--- src/rtl/mem_arbiter.sv ---
// Round-robin arbiter/sequencer sharing one single-port memory between the core port and the
// loader port. One transaction at a time, stretched over LAT memory cycles, ready pulsed once.
module mem_arbiter #(
    parameter int unsigned W   = 32,
    parameter int unsigned AW  = 32,
    parameter int unsigned LAT = 1
) (
    input  logic          clk,
    input  logic          reset,

    input  logic          cpu_req,
    input  logic          cpu_we,
    input  logic [AW-1:0] cpu_addr,
    input  logic [W-1:0]  cpu_wd,
    output logic          cpu_ready,

    input  logic          ldr_req,
    input  logic          ldr_we,
    input  logic [AW-1:0] ldr_addr,
    input  logic [W-1:0]  ldr_wd,
    output logic          ldr_ready,

    output logic [W-1:0]  rdata,
    output logic          gnt_cpu,
    output logic          gnt_ldr,
    output logic          busy,

    output logic          mem_we,
    output logic [AW-1:0] mem_addr,
    output logic [W-1:0]  mem_wd,
    input  logic [W-1:0]  mem_rd
);

    localparam int unsigned   CW      = (LAT > 1) ? $clog2(LAT) : 1;
    localparam logic [CW-1:0] CntInit = CW'(LAT - 1);

    typedef enum logic [1:0] {StIdle, StAccess, StDone} state_e;

    state_e        state_q, state_d;
    logic [CW-1:0] cnt_q, cnt_d;
    logic          last_ldr_q, last_ldr_d;
    logic          gnt_cpu_q, gnt_cpu_d;
    logic          gnt_ldr_q, gnt_ldr_d;
    logic [W-1:0]  rdata_q, rdata_d;

    logic          pick_ldr;
    logic          sel_we;
    logic [AW-1:0] sel_addr;
    logic [W-1:0]  sel_wd;

    // On a tie the port that did not win last time gets the memory.
    assign pick_ldr = ldr_req && (!cpu_req || !last_ldr_q);

    assign sel_we   = gnt_ldr_q ? ldr_we   : cpu_we;
    assign sel_addr = gnt_ldr_q ? ldr_addr : cpu_addr;
    assign sel_wd   = gnt_ldr_q ? ldr_wd   : cpu_wd;

    always_ff @(posedge clk) begin
        if (reset) begin
            state_q <= StIdle;
        end else begin
            state_q <= state_d;
        end
    end

    always_comb begin
        state_d = state_q;
        unique case (state_q)
            StIdle: begin
                if (cpu_req || ldr_req) begin
                    state_d = StAccess;
                end
            end
            StAccess: begin
                if (cnt_q == '0) begin
                    state_d = StDone;
                end
            end
            StDone: begin
                state_d = StIdle;
            end
            default: begin
                state_d = StIdle;
            end
        endcase
    end

    always_comb begin
        cnt_d      = cnt_q;
        last_ldr_d = last_ldr_q;
        gnt_cpu_d  = gnt_cpu_q;
        gnt_ldr_d  = gnt_ldr_q;
        rdata_d    = rdata_q;
        unique case (state_q)
            StIdle: begin
                if (cpu_req || ldr_req) begin
                    gnt_ldr_d = pick_ldr;
                    gnt_cpu_d = !pick_ldr;
                    cnt_d     = CntInit;
                end
            end
            StAccess: begin
                if (cnt_q != '0) begin
                    cnt_d = cnt_q - CW'(1);
                end else begin
                    if (!sel_we) begin
                        rdata_d = mem_rd;
                    end
                    last_ldr_d = gnt_ldr_q;
                end
            end
            StDone: begin
                gnt_cpu_d = 1'b0;
                gnt_ldr_d = 1'b0;
            end
            default: begin
                gnt_cpu_d = 1'b0;
                gnt_ldr_d = 1'b0;
            end
        endcase
    end

    always_ff @(posedge clk) begin
        if (reset) begin
            cnt_q      <= '0;
            last_ldr_q <= 1'b1;
            gnt_cpu_q  <= 1'b0;
            gnt_ldr_q  <= 1'b0;
            rdata_q    <= '0;
        end else begin
            cnt_q      <= cnt_d;
            last_ldr_q <= last_ldr_d;
            gnt_cpu_q  <= gnt_cpu_d;
            gnt_ldr_q  <= gnt_ldr_d;
            rdata_q    <= rdata_d;
        end
    end

    // The counter starts at LAT-1, so the first ACCESS cycle is the one still holding CntInit.
    always_comb begin
        busy      = (state_q != StIdle);
        cpu_ready = (state_q == StDone) && gnt_cpu_q;
        ldr_ready = (state_q == StDone) && gnt_ldr_q;
        gnt_cpu   = gnt_cpu_q;
        gnt_ldr   = gnt_ldr_q;
        rdata     = rdata_q;
        mem_we    = 1'b0;
        mem_addr  = '0;
        mem_wd    = '0;
        if (state_q == StAccess) begin
            mem_we   = sel_we && (cnt_q == CntInit);
            mem_addr = sel_addr;
            mem_wd   = sel_wd;
        end
    end

    a_gnt_onehot: assert property (@(posedge clk) disable iff (reset)
        !(gnt_cpu_q && gnt_ldr_q));

    a_we_in_access: assert property (@(posedge clk) disable iff (reset)
        mem_we |-> (state_q == StAccess));

endmodule

--- config.mk ---
export PLATFORM = asap7
export DESIGN_NAME = mem_arbiter
export DESIGN_NICKNAME = d
export VERILOG_FILES = /design/src/rtl/mem_arbiter.sv
export SDC_FILE = /design/constraint.sdc
export NUM_CORES = 1
export LEC_CHECK = 0
export BUFFER_PORTS_ARGS = -buffer_cell BUFx2_ASAP7_75t_R
export CORE_UTILIZATION = 42
export CORNER = TC
export DETAILED_ROUTE_END_ITERATION = 16
export PLACE_DENSITY = 0.84
export SLEW_MARGIN = 15
export SYNTH_ARGS = -nofsm -noshare
export SYNTH_HDL_FRONTEND = slang
export SYNTH_SLANG_ARGS = --single-unit
export TNS_END_PERCENT = 30
--- constraint.sdc ---
# times in ps, capacitances in fF
create_clock -name clk -period 325 [get_ports clk]
set_input_delay 16.25 -clock clk [delete_from_list [all_inputs] [get_ports clk]]
set_output_delay 16.25 -clock clk [all_outputs]
set_load 10 [all_outputs]
==> impl_metrics.ini <==
[status]
status = finished clean

[yosys]
synth_cell_type_count = 20
avgSynthCellArea_sq_um = 0.1043
synth_cells = 390
synth.top_cell.area_share_pct = 28.16
synth_compound_area_share_pct = 24.51
ys_warn_count = 1
netlist_area_sq_um = 40.69
synth_comb_area_leader = simple AND/OR/NAND/NOR gates
yosys.area_share.simple_pct = 38.23
ys_ff_latch = 37
synth_fa_ha_area_share_pct = 0
seq_area_frac_synth_pct = 26.51
synth_top_area_cell = AND2x2
syn_nets = 556
yosys-top-cells-area = AND2x2, DFFHQNx1, AO21x1
synthXorXnorAreaFrac_pct = 0

[timing]
setup-violations-final = 0
finalHoldViolCount = 0
grt_setup_unrepaired = yes
finalCriticalPeriod_ps = 320.7
fin_skew_ps = 4.045
max_slew.worst_pin.slew_ps = 185.2
fmax_mhz = 3118
finalCritPeriodShare_pct = 98.69
slew-limit-headroom_pct = 42.14
worst_slack_ps = 4.254
slew_violations = 0
fin_hold_ws_ps = 1.732

[route]
drt_iter0_drc = 63
drc = 0
m2_length_um = 436
detailroute.wirelength.m3_um = 591
via_per_inst = 6.284
wl_m4_um = 259
dr.pass1.iters = 3
vias = 4487
antenna_left = 0
drt-total-wl_mm = 1.385
wl_per_cell_um = 1.940

[die]
ios = 268
die_w_um = 11.84
die_y_um = 11.84
fp.dieArea_sq_um = 140.3
rows = 36
initial_core_util_pct = 42.83
core_sq_um = 95.00

[worst_setup_path]
crit_type = flop to output pin
r2r_setup_slack_ps = 30
start_kind = flop
critPathMaxFanout = 54
worstPathRequired_ps = 309
cp.arrival_ps = 305
crit_path_end_kind = output pin

[clock_tree]
clock_path_buffers = 2
cts_tree = done
cts_root_buffer = BUFx2
path_clk_slew_ps = 35
cts_max_level = 2
cts_buffers = 5
clk_latency_ps = 53
cts.sinks = 37

[power]
pwr-share-comb_pct = 50.1
intPower_uw = 331.8
total_power_uw = 542.9
seqPwrFrac_pct = 28.1
powerDensity_nw_per_um2 = 8749
power_leakage_nw = 61.16
netSwitchingFraction_pct = 38.87
p_clk_share_pct = 21.8
p_sw_uw = 211.0
ir_drop_v = 0.003405

[cells_and_area]
final_common_cell = BUFx2
layout.nets = 807
nFillCells = 543
final_util_pct = 65.32
diodes = 0
layout-drive-gt1-share_pct = 71.34
most-common-layout-cells = BUFx2, AND2x2, AO21x1
syn2layout_area_growth_pct = 52.49
fin_cells = 714

[place]
dp.cells = 703
io_buffer_count = 267
place_ws_ps = 56.67
place.gp.congestion = 0.5496
dp_hpwl_mm = 1.148

[global_route]
grt_pass1_wl_mm = 2.069
overflow = 0
grt_usage_pct = 11.41
grt_pass1_vias = 4269
grt_max_degree = 68

[hold_path]
hold_class = input port to flop

[flow_run]
drv_cap = 0
==> metrics by stage <==
step                      TNS (ps)  instance area [sq um]
after floorplan                  0                  40.69
after global placement           0                  60.55
after detailed placement         0                  60.55
after CTS                   -4.338                  62.08
after global routing        -29.07                  62.05
final                            0                  62.05
==> synthesized netlist by cell type, drive strengths merged <==
cell type and n:
AO21 66, AND3 5, NAND2 5, OR3 32
OA21 1, BUF 35, OAI21 1, NOR2 2
INV 39, AO32 1, OA211 33, DFFHQN 37
OR4 1, AND2 131, OR2 1
==> sequential cells by signal, summed over array words and instances, names as in the netlist <==
name / count
rdata: 32
state_q: 2
gnt_cpu: 1
gnt_ldr: 1
last_ldr_q: 1
==> repair_timing <==
| item | CTS | global route |
|---|---|---|
| endpoints found under the setup margin | 55 | 65 |
| resized for setup | 2 | 5 |
| setup buffers | 0 | 0 |
| hold buffers | 4 | 0 |
| hold endpoints to repair | 3 | 0 |
==> routing by layer <==
metal / vias to the layer above / part of all wire, % / GRT usage (%)
M1: 1773 / - / -
M2: 2198 / 31 / 24.17
M3: 393 / 43 / 21.85
M4: 123 / 19 / 6.223
M5: 0 / 7.0 / 3.825
M6: 0 / 0 / 0
M7: - / 0 / 0
==> critical path, stage by stage, from the launching register on <==
cell and delay [ps]:
DFFHQNx2 73, BUFx5 47, AND2x2 38, AO21x1 22
AND2x2 19, BUFx2 35
==> final cells by class <==
cell class / count / area [sq um] / area share (%)
Tap cell: 72 / 2.100 / 3.383
Multi-Input combinational cell: 279 / 25.53 / 41.14
Sequential cell: 37 / 10.80 / 17.41
Timing Repair Buffer: 279 / 20.66 / 33.29
Clock buffer: 8 / 1.210 / 1.950
Inverter: 39 / 1.750 / 2.820
==> logic make-up (layout without fill, tap and decap cells) <==
kind of cell           after synthesis  count (layout)
and+or+nand+nor                    177             177
DFF                                 37              37
AOI/OAI and AO/OA                  102             102
buffers and inverters               74             326
==> power groups by stage <==
stage / Clock, mW / Sequential (mW) / Combinational [mW]
6_report: 0.118 / 0.153 / 0.272
5_1_grt: 0.123 / 0.153 / 0.280
4_1_cts: 0.119 / 0.153 / 0.273
3_5_place_dp: 0 / 0.159 / 0.272
3_3_place_gp: 0 / 0.159 / 0.270
2_1_floorplan: 0 / 0.158 / 0.205
==> worst paths after layout <==
check,to,start,cells past startpoint
worst max-delay path,mem_wd[9],gnt_ldr,5
worst min-delay path,rdata[19],reset,4
worst max register to register,rdata[18],gnt_ldr,5
worst min register to register,rdata[19],rdata[19],2
(Power assumes the default switching activity.)
